Note: the PDK is modified. The flow below ran on IHP SG13G2 with a modified .lib file, in which the cells' delays, pin capacitances and power were randomly rescaled. The results are therefore not those of the original IHP SG13G2. The other PDK files (.lef, .gds, wire RC) are unchanged.

File: src/rtl/packet_symbol_packer_pkg.sv
// Shared definitions for the narrow/wide symbol adapters: ratio derivation,
// packer state encoding and the MSB-first slot placement.
package packet_symbol_packer_pkg;

  typedef enum logic {
    ST_IDLE = 1'b0,
    ST_PACK = 1'b1
  } state_e;

  function automatic int calc_ratio(input int in_w, input int out_w);
    return out_w / in_w;
  endfunction

  function automatic int calc_ew(input int ratio);
    return (ratio < 2) ? 1 : $clog2(ratio);
  endfunction

  // Slot 0 (first symbol on the narrow side) occupies the most-significant slice.
  function automatic int slice_index(input int slot, input int ratio);
    return ratio - 1 - slot;
  endfunction

endpackage

File: src/rtl/packet_symbol_out_reg.sv
// Output holding register: one wide word plus framing sideband, held stable
// while the consumer stalls.
module packet_symbol_out_reg #(
  parameter int DW = 256,
  parameter int EW = 3
) (
  input  logic          clock_clk,
  input  logic          reset_reset,
  input  logic          load_i,
  input  logic [DW-1:0] data_i,
  input  logic          sop_i,
  input  logic          eop_i,
  input  logic [EW-1:0] empty_i,
  input  logic          ready_i,
  output logic [DW-1:0] data_o,
  output logic          valid_o,
  output logic          sop_o,
  output logic          eop_o,
  output logic [EW-1:0] empty_o
);

  logic [DW-1:0] data_q;
  logic          valid_q;
  logic          sop_q;
  logic          eop_q;
  logic [EW-1:0] empty_q;

  // NOTE: sequential state is written with non-blocking assignments only.
  always_ff @(posedge clock_clk or posedge reset_reset) begin
    if (reset_reset) begin
      data_q  <= '0;
      valid_q <= 1'b0;
      sop_q   <= 1'b0;
      eop_q   <= 1'b0;
      empty_q <= '0;
    end else if (load_i) begin
      // A load may coincide with the consumer taking the previous word.
      data_q  <= data_i;
      valid_q <= 1'b1;
      sop_q   <= sop_i;
      eop_q   <= eop_i;
      empty_q <= empty_i;
    end else if (ready_i) begin
      valid_q <= 1'b0;
    end
  end

  assign data_o  = data_q;
  assign valid_o = valid_q;
  assign sop_o   = sop_q;
  assign eop_o   = eop_q;
  assign empty_o = empty_q;

endmodule

File: src/rtl/packet_symbol_packer.sv
// Narrow-to-wide Avalon-ST packer: gathers RATIO narrow symbols MSB-first
// into one wide word, with sop/eop framing and an empty count on short tails.
module packet_symbol_packer
  import packet_symbol_packer_pkg::*;
#(
  parameter int INPUT_SYMBOL_WIDTH  = 32,
  parameter int OUTPUT_SYMBOL_WIDTH = 256,
  localparam int RATIO = calc_ratio(INPUT_SYMBOL_WIDTH, OUTPUT_SYMBOL_WIDTH),
  localparam int EW    = calc_ew(RATIO)
) (
  input  logic                           clock_clk,
  input  logic                           reset_reset,
  input  logic [INPUT_SYMBOL_WIDTH-1:0]  asi_in0_data,
  input  logic                           asi_in0_valid,
  output logic                           asi_in0_ready,
  input  logic                           asi_in0_startofpacket,
  input  logic                           asi_in0_endofpacket,
  output logic [OUTPUT_SYMBOL_WIDTH-1:0] aso_out0_data,
  output logic                           aso_out0_valid,
  input  logic                           aso_out0_ready,
  output logic                           aso_out0_startofpacket,
  output logic                           aso_out0_endofpacket,
  output logic [EW-1:0]                  aso_out0_empty
);

  typedef logic [RATIO-1:0][INPUT_SYMBOL_WIDTH-1:0] word_t;

  state_e        state_q, state_d;
  logic [EW-1:0] cnt_q, cnt_d;
  logic          first_q, first_d;
  word_t         buf_q, buf_d;

  logic          accept;
  logic          active;
  logic          complete;
  logic [EW-1:0] idx;
  word_t         word;
  logic          word_sop;
  logic [EW-1:0] word_empty;

  assign asi_in0_ready = !aso_out0_valid || aso_out0_ready;
  assign accept        = asi_in0_valid && asi_in0_ready;

  always_ff @(posedge clock_clk or posedge reset_reset) begin
    if (reset_reset) begin
      state_q <= ST_IDLE;
      cnt_q   <= '0;
      first_q <= 1'b0;
      // NOTE: the assembly buffer is plain flops, so it is reset like any other state.
      buf_q   <= '0;
    end else begin
      state_q <= state_d;
      cnt_q   <= cnt_d;
      first_q <= first_d;
      buf_q   <= buf_d;
    end
  end

  always_comb begin
    state_d = state_q;
    if (accept) begin
      if (asi_in0_startofpacket) state_d = ST_PACK;
      if (active && asi_in0_endofpacket) state_d = ST_IDLE;
    end
  end

  // A sop beat always restarts at slot 0, dropping any unfinished word.
  always_comb begin
    // NOTE: every comb output gets a default first so no path infers a latch.
    active     = asi_in0_startofpacket || (state_q == ST_PACK);
    idx        = asi_in0_startofpacket ? '0 : cnt_q;
    complete   = accept && active &&
                 ((idx == EW'(RATIO - 1)) || asi_in0_endofpacket);
    word       = asi_in0_startofpacket ? '0 : buf_q;
    word[EW'(slice_index(int'(idx), RATIO))] = asi_in0_data;
    word_sop   = asi_in0_startofpacket || first_q;
    word_empty = EW'(RATIO - 1) - idx;
    buf_d      = buf_q;
    cnt_d      = cnt_q;
    first_d    = first_q;
    if (accept && active) begin
      if (complete) begin
        buf_d   = '0;
        cnt_d   = '0;
        first_d = 1'b0;
      end else begin
        buf_d   = word;
        cnt_d   = idx + EW'(1);
        first_d = word_sop;
      end
    end
  end

  packet_symbol_out_reg #(
    .DW(OUTPUT_SYMBOL_WIDTH),
    .EW(EW)
  ) u_out_reg (
    .clock_clk   (clock_clk),
    .reset_reset (reset_reset),
    .load_i      (complete),
    .data_i      (word),
    .sop_i       (word_sop),
    .eop_i       (asi_in0_endofpacket),
    .empty_i     (word_empty),
    .ready_i     (aso_out0_ready),
    .data_o      (aso_out0_data),
    .valid_o     (aso_out0_valid),
    .sop_o       (aso_out0_startofpacket),
    .eop_o       (aso_out0_endofpacket),
    .empty_o     (aso_out0_empty)
  );

endmodule

File: config.mk
export PLATFORM = ihp-sg13g2
export DESIGN_NAME = packet_symbol_packer
export DESIGN_NICKNAME = d
export VERILOG_FILES = /design/src/rtl/packet_symbol_packer_pkg.sv /design/src/rtl/packet_symbol_out_reg.sv /design/src/rtl/packet_symbol_packer.sv
export SDC_FILE = /design/constraint.sdc
export NUM_CORES = 1
export LEC_CHECK = 0
export BUFFER_PORTS_ARGS = -buffer_cell sg13g2_buf_2
export CAP_MARGIN = 30
export CORE_MARGIN = 30
export CORE_UTILIZATION = 45
export DETAILED_ROUTE_END_ITERATION = 16
export LIB_FILES = /design/modified/sg13g2_stdcell_typ_1p20V_25C.lib
export PLACE_DENSITY = 0.66
export SYNTH_ARGS = -nofsm -noshare
export SYNTH_HDL_FRONTEND = slang
export SYNTH_HIERARCHICAL = 1
export SYNTH_SLANG_ARGS = --single-unit
File: constraint.sdc
create_clock -name clock_clk -period 10.55 [get_ports clock_clk]
set_clock_uncertainty 0.15 [all_clocks]
set_input_delay 0 -clock clock_clk [delete_from_list [all_inputs] [get_ports clock_clk]]
set_output_delay 0 -clock clock_clk [all_outputs]
set_load 0.02 [all_outputs]
File: ihp-sg13g2_excerpts/config.mk
# From ihp-sg13g2/config.mk (excerpt)
# A value set with ?= is a default, which the design's own settings replace.
export DONT_USE_CELLS += \
sg13g2_lgcp_1 \
sg13g2_sighold \
sg13g2_slgcp_1 \
sg13g2_dfrbp_2
export IO_PLACER_V ?= Metal2
export IO_PLACER_H ?= Metal3
export CORE_MARGIN ?= 17.5
export PLACE_DENSITY ?= 0.65
export MIN_ROUTING_LAYER    ?= Metal2
export MAX_ROUTING_LAYER    ?= Metal5
File: ihp-sg13g2_excerpts/tech.lef
# From ihp-sg13g2/lef/sg13g2_tech.lef (excerpt)
LAYER Metal2
  TYPE ROUTING ;
  DIRECTION VERTICAL ;
  PITCH 0.48 ;
  WIDTH 0.20 ;
END Metal2
LAYER Metal3
  TYPE ROUTING ;
  DIRECTION HORIZONTAL ;
  PITCH 0.42 ;
  WIDTH 0.20 ;
END Metal3
LAYER Metal4
  TYPE ROUTING ;
  DIRECTION VERTICAL ;
  PITCH 0.48 ;
  WIDTH 0.20 ;
END Metal4
LAYER Metal5
  TYPE ROUTING ;
  DIRECTION HORIZONTAL ;
  PITCH 0.42 ;
  WIDTH 0.20 ;
END Metal5
# From ihp-sg13g2/lef/sg13g2_stdcell.lef (excerpt)
SITE CoreSite
  CLASS CORE ;
  SIZE 0.48 BY 3.78 ;
END CoreSite
File: ihp-sg13g2_excerpts/setRC.tcl
# From ihp-sg13g2/setRC.tcl (excerpt)
# kohm/um and pF/um, for estimates until the routed wires are extracted.
set_layer_rc -layer Metal2 -resistance 2.53519E-03 -capacitance 1.69121E-04
set_layer_rc -layer Metal3 -resistance 1.54329E-03 -capacitance 1.82832E-04
set_layer_rc -layer Metal4 -resistance 6.31424E-04 -capacitance 1.66454E-04
set_layer_rc -layer Metal5 -resistance 6.84051E-04 -capacitance 8.57431E-05
set_wire_rc -signal -resistance 2.07259E-03 -capacitance 1.73072E-04
set_wire_rc -clock -resistance 2.48603E-03 -capacitance 1.44812E-04
File: ihp-sg13g2_excerpts/modified/cells.lib
/* modified .lib: these are not the original PDK's values */
/* An excerpt, not the whole library; the values are the modified ones that the flow read. It holds,
   for a selection of cell families, the type with the most instances after synthesis (run 1). It
   also covers part of the worst setup path after layout (run 1). Some of that path's arcs have
   their delay table, with only the index points near the path's slews and loads. Where several
   tables fit an arc's edges, the slowest sets its delay; tables that set no delay on this path are
   left out. The other tables are samples, cut to their first index points. Other cells, attributes
   and tables are omitted. */
/* /design/modified/sg13g2_stdcell_typ_1p20V_25C.lib (modified) */
library (sg13g2_stdcell_typ_1p20V_25C) {
  delay_model : table_lookup;
  capacitive_load_unit (1,pf);
  leakage_power_unit : "1pW";
  time_unit : "1ns";
  voltage_unit : "1V";
  nom_voltage : 1.2;
  power_lut_template (POWER_7x7ds1) {
    variable_1 : input_transition_time;
    variable_2 : total_output_net_capacitance;
  }
  lu_table_template (TIMING_DELAY_7x7ds1) {
    variable_1 : input_net_transition;
    variable_2 : total_output_net_capacitance;
  }
  power_lut_template (passive_POWER_7x1ds1) {
    variable_1 : input_transition_time;
  }
  cell (sg13g2_a21oi_1) {
    area : 9.072;
    cell_leakage_power : 89.2921;
    pin (Y) {
      direction : "output";
      function : "!((A1*A2)+B1)";
      timing () {
        related_pin : "A1";
        timing_sense : negative_unate;
        timing_type : combinational;
        cell_rise (TIMING_DELAY_7x7ds1) {
          index_1 ("0.0186, 0.0966");
          index_2 ("0.001, 0.0234");
          values ( \
            "0.0295534, 0.112583", \
            "0.0457681, 0.133032" \
          );
        }
      }
    }
    pin (A1) {
      direction : "input";
      capacitance : 0.00458116;
      rise_capacitance : 0.0045386;
      fall_capacitance : 0.00462372;
    }
    pin (A2) {
      direction : "input";
      capacitance : 0.00463522;
      rise_capacitance : 0.00470565;
      fall_capacitance : 0.0045648;
    }
    pin (B1) {
      direction : "input";
      capacitance : 0.004375;
      rise_capacitance : 0.00448218;
      fall_capacitance : 0.00426784;
    }
  }
  cell (sg13g2_and2_1) {
    area : 9.072;
    cell_leakage_power : 196.782;
    pin (X) {
      direction : "output";
      function : "(A*B)";
      timing () {
        related_pin : "B";
        timing_sense : positive_unate;
        timing_type : combinational;
        cell_rise (TIMING_DELAY_7x7ds1) {
          index_1 ("0.0966, 0.174, 0.3294");
          index_2 ("0.0234, 0.039, 0.0648");
          values ( \
            "0.171414, 0.21506, 0.286705", \
            "0.19369, 0.237393, 0.309169", \
            "0.226618, 0.270243, 0.341977" \
          );
        }
      }
    }
    pin (A) {
      direction : "input";
      capacitance : 0.00315277;
      rise_capacitance : 0.00315502;
      fall_capacitance : 0.00315052;
    }
    pin (B) {
      direction : "input";
      capacitance : 0.00314479;
      rise_capacitance : 0.00321098;
      fall_capacitance : 0.0030786;
    }
  }
  cell (sg13g2_buf_2) {
    area : 9.072;
    cell_leakage_power : 208.777;
    pin (X) {
      direction : "output";
      function : "A";
    }
    pin (A) {
      direction : "input";
      capacitance : 0.00392889;
      rise_capacitance : 0.0039945;
      fall_capacitance : 0.00386328;
    }
  }
  cell (sg13g2_dfrbpq_1) {
    area : 48.9888;
    cell_leakage_power : 510.516;
    pin (Q) {
      direction : "output";
      function : "IQ";
      timing () {
        related_pin : "CLK";
        timing_sense : non_unate;
        timing_type : rising_edge;
        cell_rise (TIMING_DELAY_7x7ds1) {
          index_1 ("0.0186, 0.0966, 0.174");
          index_2 ("0.001, 0.0234");
          values ( \
            "0.12036, 0.170598", \
            "0.14929, 0.199971", \
            "0.169055, 0.219643" \
          );
        }
      }
    }
    pin (CLK) {
      direction : "input";
      capacitance : 0.00324053;
      rise_capacitance : 0.00347414;
      fall_capacitance : 0.00296797;
      internal_power () {
        rise_power (passive_POWER_7x1ds1) {
          index_1 ("0.0186, 0.0966, 0.174");
          values ( \
            "0.0171225, 0.0165238, 0.0165647" \
          );
        }
      }
    }
    pin (D) {
      direction : "input";
      capacitance : 0.00166096;
      rise_capacitance : 0.00164915;
      fall_capacitance : 0.00167277;
    }
    pin (RESET_B) {
      direction : "input";
      capacitance : 0.00595139;
      rise_capacitance : 0.00596301;
      fall_capacitance : 0.0059417;
    }
    ff (IQ,IQN) {
      clear : "RESET_B'";
      clocked_on : "CLK";
      next_state : "D";
    }
  }
  cell (sg13g2_dlygate4sd3_1) {
    area : 16.3296;
    pin (X) {
      direction : "output";
      function : "A";
      timing () {
        related_pin : "A";
        timing_sense : positive_unate;
        timing_type : combinational;
        cell_fall (TIMING_DELAY_7x7ds1) {
          index_1 ("0.0186, 0.0966, 0.174");
          index_2 ("0.001, 0.0234");
          values ( \
            "0.279965, 0.340901", \
            "0.313619, 0.374535", \
            "0.34181, 0.402776" \
          );
        }
      }
    }
    pin (A) {
      direction : "input";
      capacitance : 0.00225263;
      rise_capacitance : 0.00222474;
      fall_capacitance : 0.00228052;
    }
  }
  cell (sg13g2_inv_1) {
    area : 5.4432;
    cell_leakage_power : 83.7943;
    pin (Y) {
      direction : "output";
      function : "!(A)";
      timing () {
        related_pin : "A";
        timing_sense : negative_unate;
        timing_type : combinational;
        cell_rise (TIMING_DELAY_7x7ds1) {
          index_1 ("0.0186, 0.0966, 0.174");
          index_2 ("0.001, 0.0234, 0.039");
          values ( \
            "0.0150122, 0.0619747, 0.09354", \
            "0.0290784, 0.0929867, 0.12581", \
            "0.0361053, 0.117552, 0.154203" \
          );
        }
      }
    }
    pin (A) {
      direction : "input";
      capacitance : 0.00395708;
      rise_capacitance : 0.0040285;
      fall_capacitance : 0.00388568;
    }
  }
  cell (sg13g2_mux2_1) {
    area : 18.144;
    cell_leakage_power : 199.535;
    pin (X) {
      direction : "output";
      function : "(!S*A0)+(S*A1)";
      timing () {
        related_pin : "S";
        timing_sense : negative_unate;
        timing_type : combinational;
        when : "(A0 * !A1)";
        cell_fall (TIMING_DELAY_7x7ds1) {
          index_1 ("0.174, 0.3294");
          index_2 ("0.001, 0.0234");
          values ( \
            "0.156545, 0.209914", \
            "0.181263, 0.234708" \
          );
        }
      }
      internal_power () {
        related_pin : "S";
        rise_power (POWER_7x7ds1) {
          index_1 ("0.0186, 0.0966");
          index_2 ("0.001, 0.0234, 0.039");
          values ( \
            "0.00962138, 0.0100248, 0.010054", \
            "0.00952456, 0.00990753, 0.00996944" \
          );
        }
      }
    }
    pin (A0) {
      direction : "input";
      capacitance : 0.0040596;
      rise_capacitance : 0.00412159;
      fall_capacitance : 0.0039976;
    }
    pin (A1) {
      direction : "input";
      capacitance : 0.00421153;
      rise_capacitance : 0.00427327;
      fall_capacitance : 0.00414979;
    }
    pin (S) {
      direction : "input";
      capacitance : 0.00737345;
      rise_capacitance : 0.00744102;
      fall_capacitance : 0.00730588;
    }
  }
  cell (sg13g2_nand2_1) {
    area : 7.2576;
    cell_leakage_power : 75.5584;
    pin (Y) {
      direction : "output";
      function : "!(A*B)";
      internal_power () {
        related_pin : "B";
        rise_power (POWER_7x7ds1) {
          index_1 ("0.0186, 0.0966, 0.174");
          index_2 ("0.001, 0.0234, 0.039");
          values ( \
            "0.0022826, 0.00245524, 0.00242636", \
            "0.00210409, 0.00229595, 0.00230203", \
            "0.00224022, 0.00222379, 0.00226721" \
          );
        }
      }
    }
    pin (A) {
      direction : "input";
      capacitance : 0.00334768;
      rise_capacitance : 0.00339606;
      fall_capacitance : 0.0032993;
    }
    pin (B) {
      direction : "input";
      capacitance : 0.00345462;
      rise_capacitance : 0.00359139;
      fall_capacitance : 0.00331783;
    }
  }
  cell (sg13g2_nand2b_1) {
    area : 9.072;
    pin (Y) {
      direction : "output";
      function : "!(!A_N*B)";
      timing () {
        related_pin : "A_N";
        timing_sense : positive_unate;
        timing_type : combinational;
        cell_fall (TIMING_DELAY_7x7ds1) {
          index_1 ("0.0186, 0.0966, 0.174");
          index_2 ("0.001, 0.0234");
          values ( \
            "0.0626503, 0.158686", \
            "0.0948581, 0.191487", \
            "0.11484, 0.211766" \
          );
        }
      }
    }
    pin (A_N) {
      direction : "input";
      capacitance : 0.00260093;
      rise_capacitance : 0.00263564;
      fall_capacitance : 0.00256622;
    }
    pin (B) {
      direction : "input";
      capacitance : 0.00350943;
      rise_capacitance : 0.0036467;
      fall_capacitance : 0.00337217;
    }
  }
  cell (sg13g2_nor2b_1) {
    area : 9.072;
    cell_leakage_power : 188.874;
    pin (Y) {
      direction : "output";
      function : "!(A+!B_N)";
      timing () {
        related_pin : "A";
        timing_sense : negative_unate;
        timing_type : combinational;
        cell_rise (TIMING_DELAY_7x7ds1) {
          index_1 ("0.0186, 0.0966");
          index_2 ("0.001, 0.0234");
          values ( \
            "0.0307301, 0.146237", \
            "0.0506811, 0.176923" \
          );
        }
      }
    }
    pin (A) {
      direction : "input";
      capacitance : 0.00382976;
      rise_capacitance : 0.00392657;
      fall_capacitance : 0.00373295;
    }
    pin (B_N) {
      direction : "input";
      capacitance : 0.00296837;
      rise_capacitance : 0.00300793;
      fall_capacitance : 0.00292882;
    }
  }
  cell (sg13g2_o21ai_1) {
    area : 9.072;
    cell_leakage_power : 181.095;
    pin (Y) {
      direction : "output";
      function : "!((A1+A2)*B1)";
      timing () {
        related_pin : "A2";
        timing_sense : negative_unate;
        timing_type : combinational;
        cell_rise (TIMING_DELAY_7x7ds1) {
          index_1 ("0.0186, 0.0966");
          index_2 ("0.001, 0.0234, 0.039");
          values ( \
            "0.0479567, 0.177418, 0.265464", \
            "0.0720759, 0.206633, 0.294967" \
          );
        }
      }
    }
    pin (A1) {
      direction : "input";
      capacitance : 0.00370871;
      rise_capacitance : 0.0038106;
      fall_capacitance : 0.00360681;
    }
    pin (A2) {
      direction : "input";
      capacitance : 0.00367466;
      rise_capacitance : 0.00388029;
      fall_capacitance : 0.00346903;
    }
    pin (B1) {
      direction : "input";
      capacitance : 0.00353059;
      rise_capacitance : 0.00362958;
      fall_capacitance : 0.0034316;
    }
  }
  cell (sg13g2_or2_1) {
    area : 9.072;
    cell_leakage_power : 82.7244;
    pin (X) {
      direction : "output";
      function : "(A+B)";
      timing () {
        related_pin : "A";
        timing_sense : positive_unate;
        timing_type : combinational;
        cell_rise (TIMING_DELAY_7x7ds1) {
          index_1 ("0.0186, 0.0966");
          index_2 ("0.001, 0.0234");
          values ( \
            "0.0563667, 0.122341", \
            "0.0935304, 0.160028" \
          );
        }
      }
    }
    pin (A) {
      direction : "input";
      capacitance : 0.00249344;
      rise_capacitance : 0.00248389;
      fall_capacitance : 0.00250297;
    }
    pin (B) {
      direction : "input";
      capacitance : 0.00232009;
      rise_capacitance : 0.00237245;
      fall_capacitance : 0.00226772;
    }
  }
  cell (sg13g2_xnor2_1) {
    area : 14.5152;
    cell_leakage_power : 301.889;
    pin (Y) {
      direction : "output";
      function : "!(A^B)";
      timing () {
        related_pin : "A";
        timing_sense : non_unate;
        timing_type : combinational;
        cell_rise (TIMING_DELAY_7x7ds1) {
          index_1 ("0.0186, 0.0966");
          index_2 ("0.001, 0.0234");
          values ( \
            "0.042429, 0.145404", \
            "0.0639115, 0.170495" \
          );
        }
      }
    }
    pin (A) {
      direction : "input";
      capacitance : 0.00730833;
      rise_capacitance : 0.00735147;
      fall_capacitance : 0.00726518;
    }
    pin (B) {
      direction : "input";
      capacitance : 0.0066148;
      rise_capacitance : 0.00664249;
      fall_capacitance : 0.00658711;
    }
  }
}
# results with the modified .lib
The excerpt's cells in the synthesized netlist (run 1)
{"cell": "dfrbpq_1", "count": 523, "total_area_um2": 25621.1}
{"cell": "mux2_1", "count": 261, "total_area_um2": 4735.6}
{"cell": "nand2_1", "count": 260, "total_area_um2": 1887.0}
{"cell": "and2_1", "count": 163, "total_area_um2": 1478.7}
{"cell": "a21oi_1", "count": 131, "total_area_um2": 1188.4}
{"cell": "nor2b_1", "count": 129, "total_area_um2": 1170.3}
{"cell": "o21ai_1", "count": 103, "total_area_um2": 934.4}
{"cell": "inv_1", "count": 102, "total_area_um2": 555.2}
{"cell": "buf_2", "count": 40, "total_area_um2": 362.9}
{"cell": "nand2b_1", "count": 5, "total_area_um2": 45.4}
{"cell": "or2_1", "count": 4, "total_area_um2": 36.3}
{"cell": "xnor2_1", "count": 1, "total_area_um2": 14.5}
{"cell": "other types (18)", "count": 224, "total_area_um2": 3340.3}
{"cell": "total", "count": 1946, "total_area_um2": 41370.1}

Cell delays on the worst setup path of the routed design (run 1)
Loads are pin plus wire capacitance. Wire resistance can move a delay away from a plain table lookup.
{"block": "layout_launch", "path_type": "input-to-reg", "port_arrival_ns": 0.0000}
{"cell": "dlygate4sd3_1", "pins": "A to X", "edge_in_out": "fall to fall", "input_wire_delay_ns": 0.0001, "input_transition_ns": 0.0001, "output_load_pF": 0.0076, "cell_delay_ns": 0.2899}
{"cell": "buf_2", "pins": "A to X", "edge_in_out": "fall to fall", "input_wire_delay_ns": 0.0001, "input_transition_ns": 0.0388, "output_load_pF": 0.0256, "cell_delay_ns": 0.0806}
{"cell": "buf_1", "pins": "A to X", "edge_in_out": "fall to fall", "input_wire_delay_ns": 0.0006, "input_transition_ns": 0.0401, "output_load_pF": 0.0444, "cell_delay_ns": 0.1274}
{"cell": "nand2b_1", "pins": "A_N to Y", "edge_in_out": "fall to fall", "input_wire_delay_ns": 0.0010, "input_transition_ns": 0.1107, "output_load_pF": 0.0117, "cell_delay_ns": 0.1444}
{"cell": "o21ai_1", "pins": "A2 to Y", "edge_in_out": "fall to rise", "input_wire_delay_ns": 0.0002, "input_transition_ns": 0.0798, "output_load_pF": 0.0161, "cell_delay_ns": 0.1568}
{"cell": "and2_1", "pins": "B to X", "edge_in_out": "rise to rise", "input_wire_delay_ns": 0.0002, "input_transition_ns": 0.1559, "output_load_pF": 0.0273, "cell_delay_ns": 0.1992}
{"cell": "buf_1", "pins": "A to X", "edge_in_out": "rise to rise", "input_wire_delay_ns": 0.0003, "input_transition_ns": 0.1189, "output_load_pF": 0.0602, "cell_delay_ns": 0.2006}
{"cell": "buf_1", "pins": "A to X", "edge_in_out": "rise to rise", "input_wire_delay_ns": 0.0014, "input_transition_ns": 0.1945, "output_load_pF": 0.0576, "cell_delay_ns": 0.2103}
{"cell": "buf_1", "pins": "A to X", "edge_in_out": "rise to rise", "input_wire_delay_ns": 0.0012, "input_transition_ns": 0.1866, "output_load_pF": 0.0578, "cell_delay_ns": 0.2082}
{"cell": "buf_1", "pins": "A to X", "edge_in_out": "rise to rise", "input_wire_delay_ns": 0.0035, "input_transition_ns": 0.1873, "output_load_pF": 0.0427, "cell_delay_ns": 0.1766}
{"cell": "buf_1", "pins": "A to X", "edge_in_out": "rise to rise", "input_wire_delay_ns": 0.0013, "input_transition_ns": 0.1401, "output_load_pF": 0.0550, "cell_delay_ns": 0.1944}
{"cell": "buf_1", "pins": "A to X", "edge_in_out": "rise to rise", "input_wire_delay_ns": 0.0004, "input_transition_ns": 0.1782, "output_load_pF": 0.0654, "cell_delay_ns": 0.2248}
{"cell": "mux2_1", "pins": "S to X", "edge_in_out": "rise to fall", "input_wire_delay_ns": 0.0006, "input_transition_ns": 0.2106, "output_load_pF": 0.0041, "cell_delay_ns": 0.1697}
{"block": "layout_path_end", "t_arrival_ns": 2.3939, "required_time_ns": 10.6145, "path_slack_ns": 8.2205}

# results with the modified .lib
==> metrics.txt, run 1 <==
status finished, violations left; Post-Syn Instances 1946; failing checks fanout limit; Sw Share about an eighth; CTS tree built; CTS max path bufs 3; setup_tns 0 ns; share of layout cells above drive strength 1 between 15 and 20%; top-count cell post-synth dfrbpq_1; Worst Tran Pin Value around 0.41 ns; CTS Hold Bufs 54; starting density of the core a little under half; register area approximately 0.026 sq mm; Area growth, synth to finish 18.3%; antenna violations before repair 0; Post-CTS Resized 0; CP peak stage delay 0.29 ns; largest area contributor in the synthesized netlist dfrbpq_1; DR iter-0 viols a little under 600; crit path launch type primary input; P_int about 0.0063 W; Max FO, Critical Path 8; worst vdd ir ~3.2 mV; n_diodes 0; fraction of the cycle the final worst path needs approximately 22%; simple-gate portion of the synthesized area around 14%; # H-tree levels 4; XOR/XNOR Fraction of Synth Area less than 1%; dpl hpwl between 60000 and 70000 um; NetSw ~0.00089 W; CORE AREA between 0.09 and 0.1 sq mm; syn_nets around 2000; area occupied by multi-input gates ~0.013 sq mm; share of the synthesized area in the top cell type about three fifths; kind of critical path primary input to register; Congestion Overflow GR 0; Comb power frac a little over 3%; Worst path top cell family by delay buffers and inverters; Die Y 363 um; total power 0.00715 W; DR WL Metal4 slightly below 900 um; CP required 10.61 ns; I/O Pins about 300; Num CTS Buffers 83; post-synthesis compound-gate area fraction 5.26%; CP cell instances dlygate4sd3_1 > buf_2 > buf_1 > nand2b_1 > o21ai_1 > and2_1 > buf_1 > buf_1 > buf_1 > buf_1 > buf_1 > buf_1 > mux2_1; Hold WC Path Type register to register; Tap Count 0; largest net degree at the start of global routing 17; slowest CP cell dlygate4sd3_1; Clk pin slew, worst setup/hold paths about 0.02 ns; Min Clock Period, post-route about 2.3 ns; post-synthesis cell type count 30; Mean Syn Cell Area between 20 and 25 sq um; Seq pwr share between 50% and 60%; RSZ-0062 raised after global routing no; Overall Global Routing Usage under 10%; fmax roughly 430 MHz; CTS sink cnt about 520; Post-synth top flop dfrbpq_1; Arr. time, crit path about 2.4 ns; clock power share between 30% and 40%; FF+latch count, synth ~520; P_leak ~2500 nW; antenna violation net count after detailed routing 0; maxcap violations 0; CP most frequent cell buf_1; PwrDens 146 mW/mm^2; Die ar. roughly 0.13 sq mm; Via density a little under 6; Root Buffer buf_16; post-CTS setup buffer count 0; first-pass iteration count of the detailed router 4; Cell Area, Synth between 0.04 and 0.05 sq mm; first-pass GRT wire length approximately 120000 um; via count between 15000 and 20000; Synth area leaders dfrbpq_1 (62%), mux2_1 (11%), nand2_1 (4.6%); # DRC 0; port bufs 300; Layout fillers roughly 4700; Metal2 WL 38100 um; multiplexer area fraction after synthesis 11.4%; Final Max Slew Viols 0; Yosys warning total 4; routability cong. about 0.57; row cnt 80; vias in the first global route around 17000; Buf/Inv on CP 9; Seq/Total Area, Yosys between 60% and 70%; Rel. slew slack 83.5%; Skew-Pair Late Insertion Delay a little over 0.3 ns; Die Wd between 300 and 400 um; Final Hold Viols 0; Crit. End Element register; DR WL/cell between 30 and 40 um; Post-synth top cells dfrbpq_1 (523), mux2_1 (261), nand2_1 (260); largest family of logic cells by synthesized area simple AND/OR/NAND/NOR gates; wire length on Metal3 roughly 41000 um; Final setup viols 0; max-fanout violation count 1; routed wire length between 80000 and 90000 um; post-layout net count between 2000 and 3000
==> metal layers <==
layer / global-route usage (%) / share of wire (%)
Metal3: 14.6 / 51
Metal2: 16.9 / 48
Metal5: 0 / 0
Metal4: 0 / 1.1
==> cells in the final DEF (no fill, tap or decap), drive strengths merged, types with 65 or more instances in the layout <==
cell,count
buf,664
dfrbpq,523
mux2,261
nand2,261
and2,163
a21oi,133
nor2b,131
inv,104
o21ai,103
nand3,98
dlygate4sd3,65
==> metrics by stage <==
step	instance area, sq um	util, %	setup slack (ns)	hold WS [ns]	std cells
finish	48900	53.4	8.22	0.0693	2533
global route	48900	53.4	8.21	0.0000780	2533
CTS	48800	53.2	8.24	0.000316	2522
detailed placement	43500	47.5	8.21	0.0164	2370
global placement	43500	47.5	8.22	0.0108	2370
floorplan	41400	-	6.60	-0.100	1946
==> registers in the layout, indices dropped and copies added, names as in the netlist <==
register,count
buf_q,256
u_out_reg/data_o,256
state_q,1
cnt_q,3
u_out_reg/empty_o,3
first_q,1
u_out_reg/sop_o,1
u_out_reg/valid_o,1
u_out_reg/eop_o,1
==> area by class of cell <==
cell class,instances,share of cell area [%]
sequential,523,52.4
multi-input combinational,1177,25.8
timing repair buffer,632,11.7
clock buffer,97,8.99
inverter,103,1.15
clock inverter,1,0.0222
==> worst register-to-register path, stage by stage (launching register included) <==
cell	delay (ns)
dfrbpq_1	0.15
nor2b_2	0.11
inv_2	0.04
and3_1	0.15
and2_1	0.17
buf_1	0.20
buf_1	0.21
buf_1	0.21
buf_1	0.18
buf_1	0.20
buf_1	0.23
mux2_1	0.17
==> path summary, 6_finish.rpt <==
path | start | to | slack [ns] | cells after the start
worst max-delay path | asi_in0_startofpacket | u_out_reg/data_o[71] | 8.22 | 13
worst min-delay path | buf_q[133] | buf_q[133] | 0.07 | 1
worst max register to register | u_out_reg/valid_o | u_out_reg/data_o[71] | 8.32 | 11
worst min register to register | buf_q[133] | buf_q[133] | 0.07 | 1
max in group asynchronous | reset_reset | buf_q[22] | 8.79 | 10
min in group asynchronous | reset_reset | u_out_reg/data_o[165] | 0.11 | 3
==> logic make-up (layout without fill, tap and decap cells) <==
family                    Yosys count  in the layout
AOI/OAI and AO/OA                 238            238
and+or+nand+nor                   677            677
DFF                               523            523
xor gates and xnor gates            1              1
muxes                             261            261
buffers and inverters             246            833
==> power by group through the flow <==
stage          clock, W  sequential, W  combinational [W]
3_3_place_gp          0        0.00422           0.000195
3_5_place_dp          0        0.00422           0.000198
2_1_floorplan         0        0.00427           0.000189
6_report        0.00274        0.00420           0.000219
4_1_cts         0.00275        0.00420           0.000217
5_1_grt         0.00283        0.00419           0.000236
No activity file was read; power rests on OpenSTA's default activity.
==> run 2: changes to the inputs <==
==> constraint.sdc (replaced) <==
create_clock -name clock_clk -period 2.18 [get_ports clock_clk]
set_clock_uncertainty 0.15 [all_clocks]
set_input_delay 0 -clock clock_clk [delete_from_list [all_inputs] [get_ports clock_clk]]
set_output_delay 0 -clock clock_clk [all_outputs]
set_load 0.02 [all_outputs]
# results with the modified .lib
==> run 2 against run 1 <==
The flow still finishes with violations (fanout limit). Register-to-register slack worse by 7.9 ns. Via count up 2.5%. Critical path depth down 5. Sequential share of layout area down 0.32 points. Largest cell class unchanged.
==> metrics.txt, run 2 (synthesized netlist as in run 1, its figures left out) <==
post-layout net count 2585 (+1.1%); P_leak 2520 nW (-0.57%); fraction of the cycle the final worst path needs roughly four fifths; NetSw 0.00440 W (+390%); maxcap violations 0 (unchanged); routability cong. 0.565 (-0.26%); clock power share 38.3% (about the same); Final Max Slew Viols 0 (unchanged); CP startpoint cnt_q[0]; Root Buffer buf_16; CORE AREA 0.0916 sq mm (unchanged); CP required 2.22 ns (-8.39 ns); max-fanout violation count 1 (unchanged); DR WL/cell 32.8 um (+3.6%); routed wire length 83800 um (+4.7%); worst reg2reg path depth 8 (-3); Num CTS Buffers 83 (unchanged); Worst Hold Depth 4 (+3); fmax 571 MHz; Worst Tran Pin Value 0.426 ns (+0.0127 ns); Min Clock Period, post-route around 1.8 ns; antenna violations before repair 0 (unchanged); Final setup viols 0 (unchanged); Clk pin slew, worst setup/hold paths 0.02 ns (about the same); Congestion Overflow GR 0 (unchanged); Via density 6.04 (+1.4%); first-pass iteration count of the detailed router 5 (+1); CTS tree built; Overall Global Routing Usage 8.17% (+0.33 points); Layout fillers 4748 (+0.83%); antenna violation net count after detailed routing 0 (unchanged); FF-to-FF Start cnt_q[0]; Tap Count 0 (unchanged); Arr. time, crit path 1.79 ns (-0.60 ns); largest net degree at the start of global routing 17 (unchanged); I/O Pins 301 (unchanged); vias in the first global route 16900 (+2.0%); Comb power frac 3.2% (about the same); n_diodes 0 (unchanged); port bufs 300 (unchanged); Final Hold Slack 0.0678 ns (-0.00149 ns); crit path launch type register; dpl hpwl 64100 um (+3.9%); Rel. slew slack 83.0% (-0.51 points); worst vdd ir 24.9 mV (+680%); Die Wd 363 um (unchanged); # H-tree levels 4 (unchanged); Skew-Pair Late Insertion Delay 0.31 ns (about the same); Seq pwr share 58.5% (-0.2 points); commonest non-fill, non-tap cell in the layout dfrbpq_1; Sw Share 12.7% (+0.23 points); CTS max path bufs 3 (unchanged); setup_tns 0 ns (unchanged); most frequent cells in the layout dfrbpq_1 (523), buf_2 (331), buf_1 (263); CTS sink cnt 523 (unchanged); Max FO, Critical Path 8 (unchanged); Die Y 363 um (unchanged); DR iter-0 viols 691 (+16%); Area growth, synth to finish 19.0%; kind of critical path register to register; # DRC 0 (unchanged); row cnt 80 (unchanged); RSZ-0062 raised after global routing no; Crit. End Element register; share of layout cells above drive strength 1 17.5% (+1.4 points); Final Hold Viols 0 (unchanged); Die ar. 0.132 sq mm (unchanged); via count 15500 (+2.5%); PwrDens 705 mW/mm^2 (+380%); first-pass GRT wire length 125000 um (+3.6%); P_int 0.0303 W (+380%); starting density of the core 45.2% (unchanged); failing checks fanout limit; status finished, violations left; worst hold path startpoint asi_in0_data[19]; Post-CTS Resized 0 (unchanged); Final Util 53.8% (+0.33 points); Hold WC Path Type primary input to register
## run 2: cell types whose count changed in the layout (fill, tap and decap cells not counted)
cell,before,now
buf_1,267,263
buf_16,97,98
buf_2,300,331
buf_4,0,2
buf_8,0,3
dlygate4sd3_1,65,59
inv_1,102,100
inv_2,1,3
## run 2: worst paths after layout
check                              to  slack [ns]
setup / recovery            buf_q[79]        0.43
hold reg to reg            buf_q[208]        0.07
max in group asynchronous   buf_q[81]        1.00
min in group asynchronous  buf_q[163]        0.22
hold / removal              buf_q[51]        0.07
setup reg to reg            buf_q[79]        0.43
## run 2: worst max-delay path, cell delays in order (launching register included)
cell	delay (ns)
dfrbpq_1	0.17
buf_1	0.17
nand2_2	0.12
nor2_1	0.31
buf_2	0.18
buf_2	0.10
nand3_1	0.10
o21ai_1	0.06
dlygate4sd3_1	0.30
## run 2: what timing repair did
| item | 4_1_cts | 5_1_grt |
|---|---|---|
| setup buffers | 0 | 0 |
| hold endpoints to repair | 303 | 34 |
| hold buffers | 48 | 11 |
| setup endpoints to repair | 0 | 0 |
## run 2: area by class of cell
type | instances | area [sq um] | share of cell area, %
flip-flops and latches | 523 | 25600 | 52.0
multi-input cells | 1177 | 12600 | 25.6
clock inverters | 1 | 10.9 | 0.0221
clock buffers | 97 | 4400 | 8.94
inverters | 103 | 566 | 1.15
repair buffers | 659 | 6020 | 12.2
## run 2: stage by stage
step,std cells,area (sq um),worst slack (ns),total power (W)
finish,2560,49200,0.428,0.0347
global route,2560,49200,0.357,0.0352
CTS,2549,49100,0.488,0.0348
detailed placement,2403,43900,0.551,0.0215
global placement,2403,43900,0.603,0.0214
floorplan,1946,41400,0.0300,0.0214
## run 2: power groups by stage
stage | registers [W] | clock network [W] | logic, W
global route | 0.0203 | 0.0138 | 0.00118
detailed placement | 0.0204 | 0 | 0.00101
floorplan | 0.0205 | 0 | 0.000913
CTS | 0.0203 | 0.0134 | 0.00109
finish | 0.0203 | 0.0133 | 0.00110
global placement | 0.0204 | 0 | 0.000995
## run 2: layer usage
| metal | share of wire (%) | track usage (%) | routed length [um] |
|---|---|---|---|
| Metal4 | 1.3 | 0.0828 | 1100 |
| Metal5 | 0 | 0 | 0 |
| Metal2 | 48 | 17.8 | 40200 |
| Metal3 | 51 | 15.0 | 42500 |
==> run 3: changes to the inputs <==
==> constraint.sdc (replaced) <==
create_clock -name clock_clk -period 1.8 [get_ports clock_clk]
set_clock_uncertainty 0.15 [all_clocks]
set_input_delay 0 -clock clock_clk [delete_from_list [all_inputs] [get_ports clock_clk]]
set_output_delay 0 -clock clock_clk [all_outputs]
set_load 0.02 [all_outputs]
# results with the modified .lib
==> run 3 against run 2 <==
The run still ends with fanout limit unresolved. Worst setup slack got worse by 0.20 ns. Critical path depth increased by 2. Die area unchanged. Count of clock-buffer cells in the layout unchanged.
==> metrics.txt, run 3 (synthesized netlist as in run 1, its figures left out) <==
PwrDens 856 mW/mm^2 (+21%); kind of critical path primary input to register; Final Util 53.6% (-0.18 points); I/O Pins 301 (unchanged); NetSw 0.00531 W (+21%); starting density of the core 45.2% (unchanged); worst vdd ir 21.9 mV (-12%); row cnt 80 (unchanged); clock power share 38.3% (about the same); R2R setup slack 0.26 ns (-0.17 ns); CP most frequent cell buf_1; CTS sink cnt 523 (unchanged); CP required 1.85 ns (-0.37 ns); crit path launch type primary input; CTS max path bufs 3 (unchanged); # DRC 0 (unchanged); via count 15400 (-0.36%); Max FO, Critical Path 8 (unchanged); Worst Hold Depth 4 (unchanged); Via density 6.02 (-0.32%); CTS tree built; destination of the worst hold path buf_q[80]; Die Y 363 um (unchanged); # H-tree levels 4 (unchanged); routability cong. 0.560 (-0.81%); first-pass GRT wire length 124000 um (-0.86%); CP startpoint asi_in0_startofpacket; Comb power frac 3.1% (about the same); most frequent cells in the layout dfrbpq_1 (523), buf_2 (333), buf_1 (275); Die Wd 363 um (unchanged); antenna violations before repair 0 (unchanged); setup_tns 0 ns (unchanged); commonest non-fill, non-tap cell in the layout dfrbpq_1; Overall Global Routing Usage 8.10% (-0.067 points); RSZ-0062 raised after global routing no; Die ar. 0.132 sq mm (unchanged); Sw Share 12.6% (-0.021 points); Post-CTS Resized 0 (unchanged); vias in the first global route 16800 (-0.56%); post-CTS setup buffer count 0 (unchanged); Area growth, synth to finish 18.6%; total power 0.0420 W (+21%); dpl hpwl 63500 um (-0.92%); Clk pin slew, worst setup/hold paths 0.02 ns (about the same); Skew-Pair Late Insertion Delay 0.30 ns (about the same); n_diodes 0 (unchanged); status finished, violations left; post-layout net count 2584 (-0.039%); worst hold path startpoint asi_in0_data[16]; final cell count without fillers 2559 (-0.039%); DR WL/cell 32.5 um (-0.86%); slowest CP cell dlygate4sd3_1; post-route cell area 0.0491 sq mm (-0.33%); share of layout cells above drive strength 1 17.5% (+0.046 points); CTS Hold Bufs 45 (-6.3%); routed wire length 83100 um (-0.90%); maxcap violations 0 (unchanged); Hold WC Path Type primary input to register; port bufs 300 (unchanged); Root Buffer buf_16; Arr. time, crit path 1.62 ns (-0.17 ns); max-fanout violation count 1 (unchanged); P_leak 2520 nW (+0.21%); Final Max Slew Viols 0 (unchanged); Num CTS Buffers 83 (unchanged); first-pass iteration count of the detailed router 4 (-1); Congestion Overflow GR 0 (unchanged); Crit. End Element register; CP peak stage delay 0.31 ns (about the same); worst reg2reg path depth 7 (-1); P_int 0.0367 W (+21%); fmax around 640 MHz; fraction of the cycle the final worst path needs between 80 and 90%; Seq pwr share 58.6% (about the same); CP cell instances dlygate4sd3_1 > buf_2 > buf_1 > nor4_2 > buf_2 > buf_1 > buf_1 > nand3_1 > o21ai_1 > dlygate4sd3_1; Min Clock Period, post-route between 1.5 and 2 ns; Final setup viols 0 (unchanged); FF-to-FF Start cnt_q[0]; DR iter-0 viols 677 (-2.0%); dpl cell area 0.0439 sq mm (+0.15%); CORE AREA 0.0916 sq mm (unchanged); failing checks fanout limit; placed cell count 2416 (+0.54%); largest net degree at the start of global routing 17 (unchanged); antenna violation net count after detailed routing 0 (unchanged); Final Hold Viols 0 (unchanged); Worst Tran Pin Value 0.325 ns (-0.101 ns); Rel. slew slack 87.1% (+4.0 points); Tap Count 0 (unchanged); Reg2Reg Capture Point u_out_reg/data_o[145]
[run 3: power by group through the flow]
| stage | registers [W] | clock network [W] | logic (W) |
|---|---|---|---|
| CTS | 0.0246 | 0.0162 | 0.00131 |
| finish | 0.0246 | 0.0161 | 0.00131 |
| detailed placement | 0.0248 | 0 | 0.00122 |
| floorplan | 0.0248 | 0 | 0.00111 |
| global placement | 0.0248 | 0 | 0.00120 |
| global route | 0.0246 | 0.0166 | 0.00140 |
[run 3: critical path, delay by kind of cell]
kind / cells / cell delay (ns)
buf+inv: 7 / 1.32
simple gates: 2 / 0.25
compound gates: 1 / 0.05
[run 3: final cells by class]
cell class	count	area, sq um
clock buffers	97	4400
repair buffers	658	5850
fillers	4738	42500
flip-flops and latches	523	25600
clock inverters	1	10.9
multi-input cells	1177	12600
inverters	103	573
[run 3: worst max path at each step]
stage | to | slack, ns | depth (start not counted)
after global placement | u_out_reg/data_o[233] | 0.27 | 7
after detailed placement | u_out_reg/data_o[192] | 0.26 | 7
final | buf_q[50] | 0.23 | 10
after global routing | buf_q[48] | 0.15 | 8
after CTS | u_out_reg/data_o[204] | 0.27 | 7
after floorplan | u_out_reg/empty_o[0] | 0.53 | 8
[run 3: metrics by stage]
stage,hold WS (ns),setup WS [ns]
after floorplan,-0.100,0.528
after global placement,0.0279,0.272
after detailed placement,0.0257,0.263
after CTS,0.00141,0.268
after global routing,0.00199,0.147
final,0.0518,0.232
[run 3: metal layers]
metal	GRT usage, %	share of wire (%)	wire, um	vias to the layer above
Metal3	15.0	51	42500	198
Metal1	-	-	-	8014
Metal5	0.0232	0.088	73	-
Metal4	0.0255	1.4	1190	4
Metal2	17.5	47	39300	7195
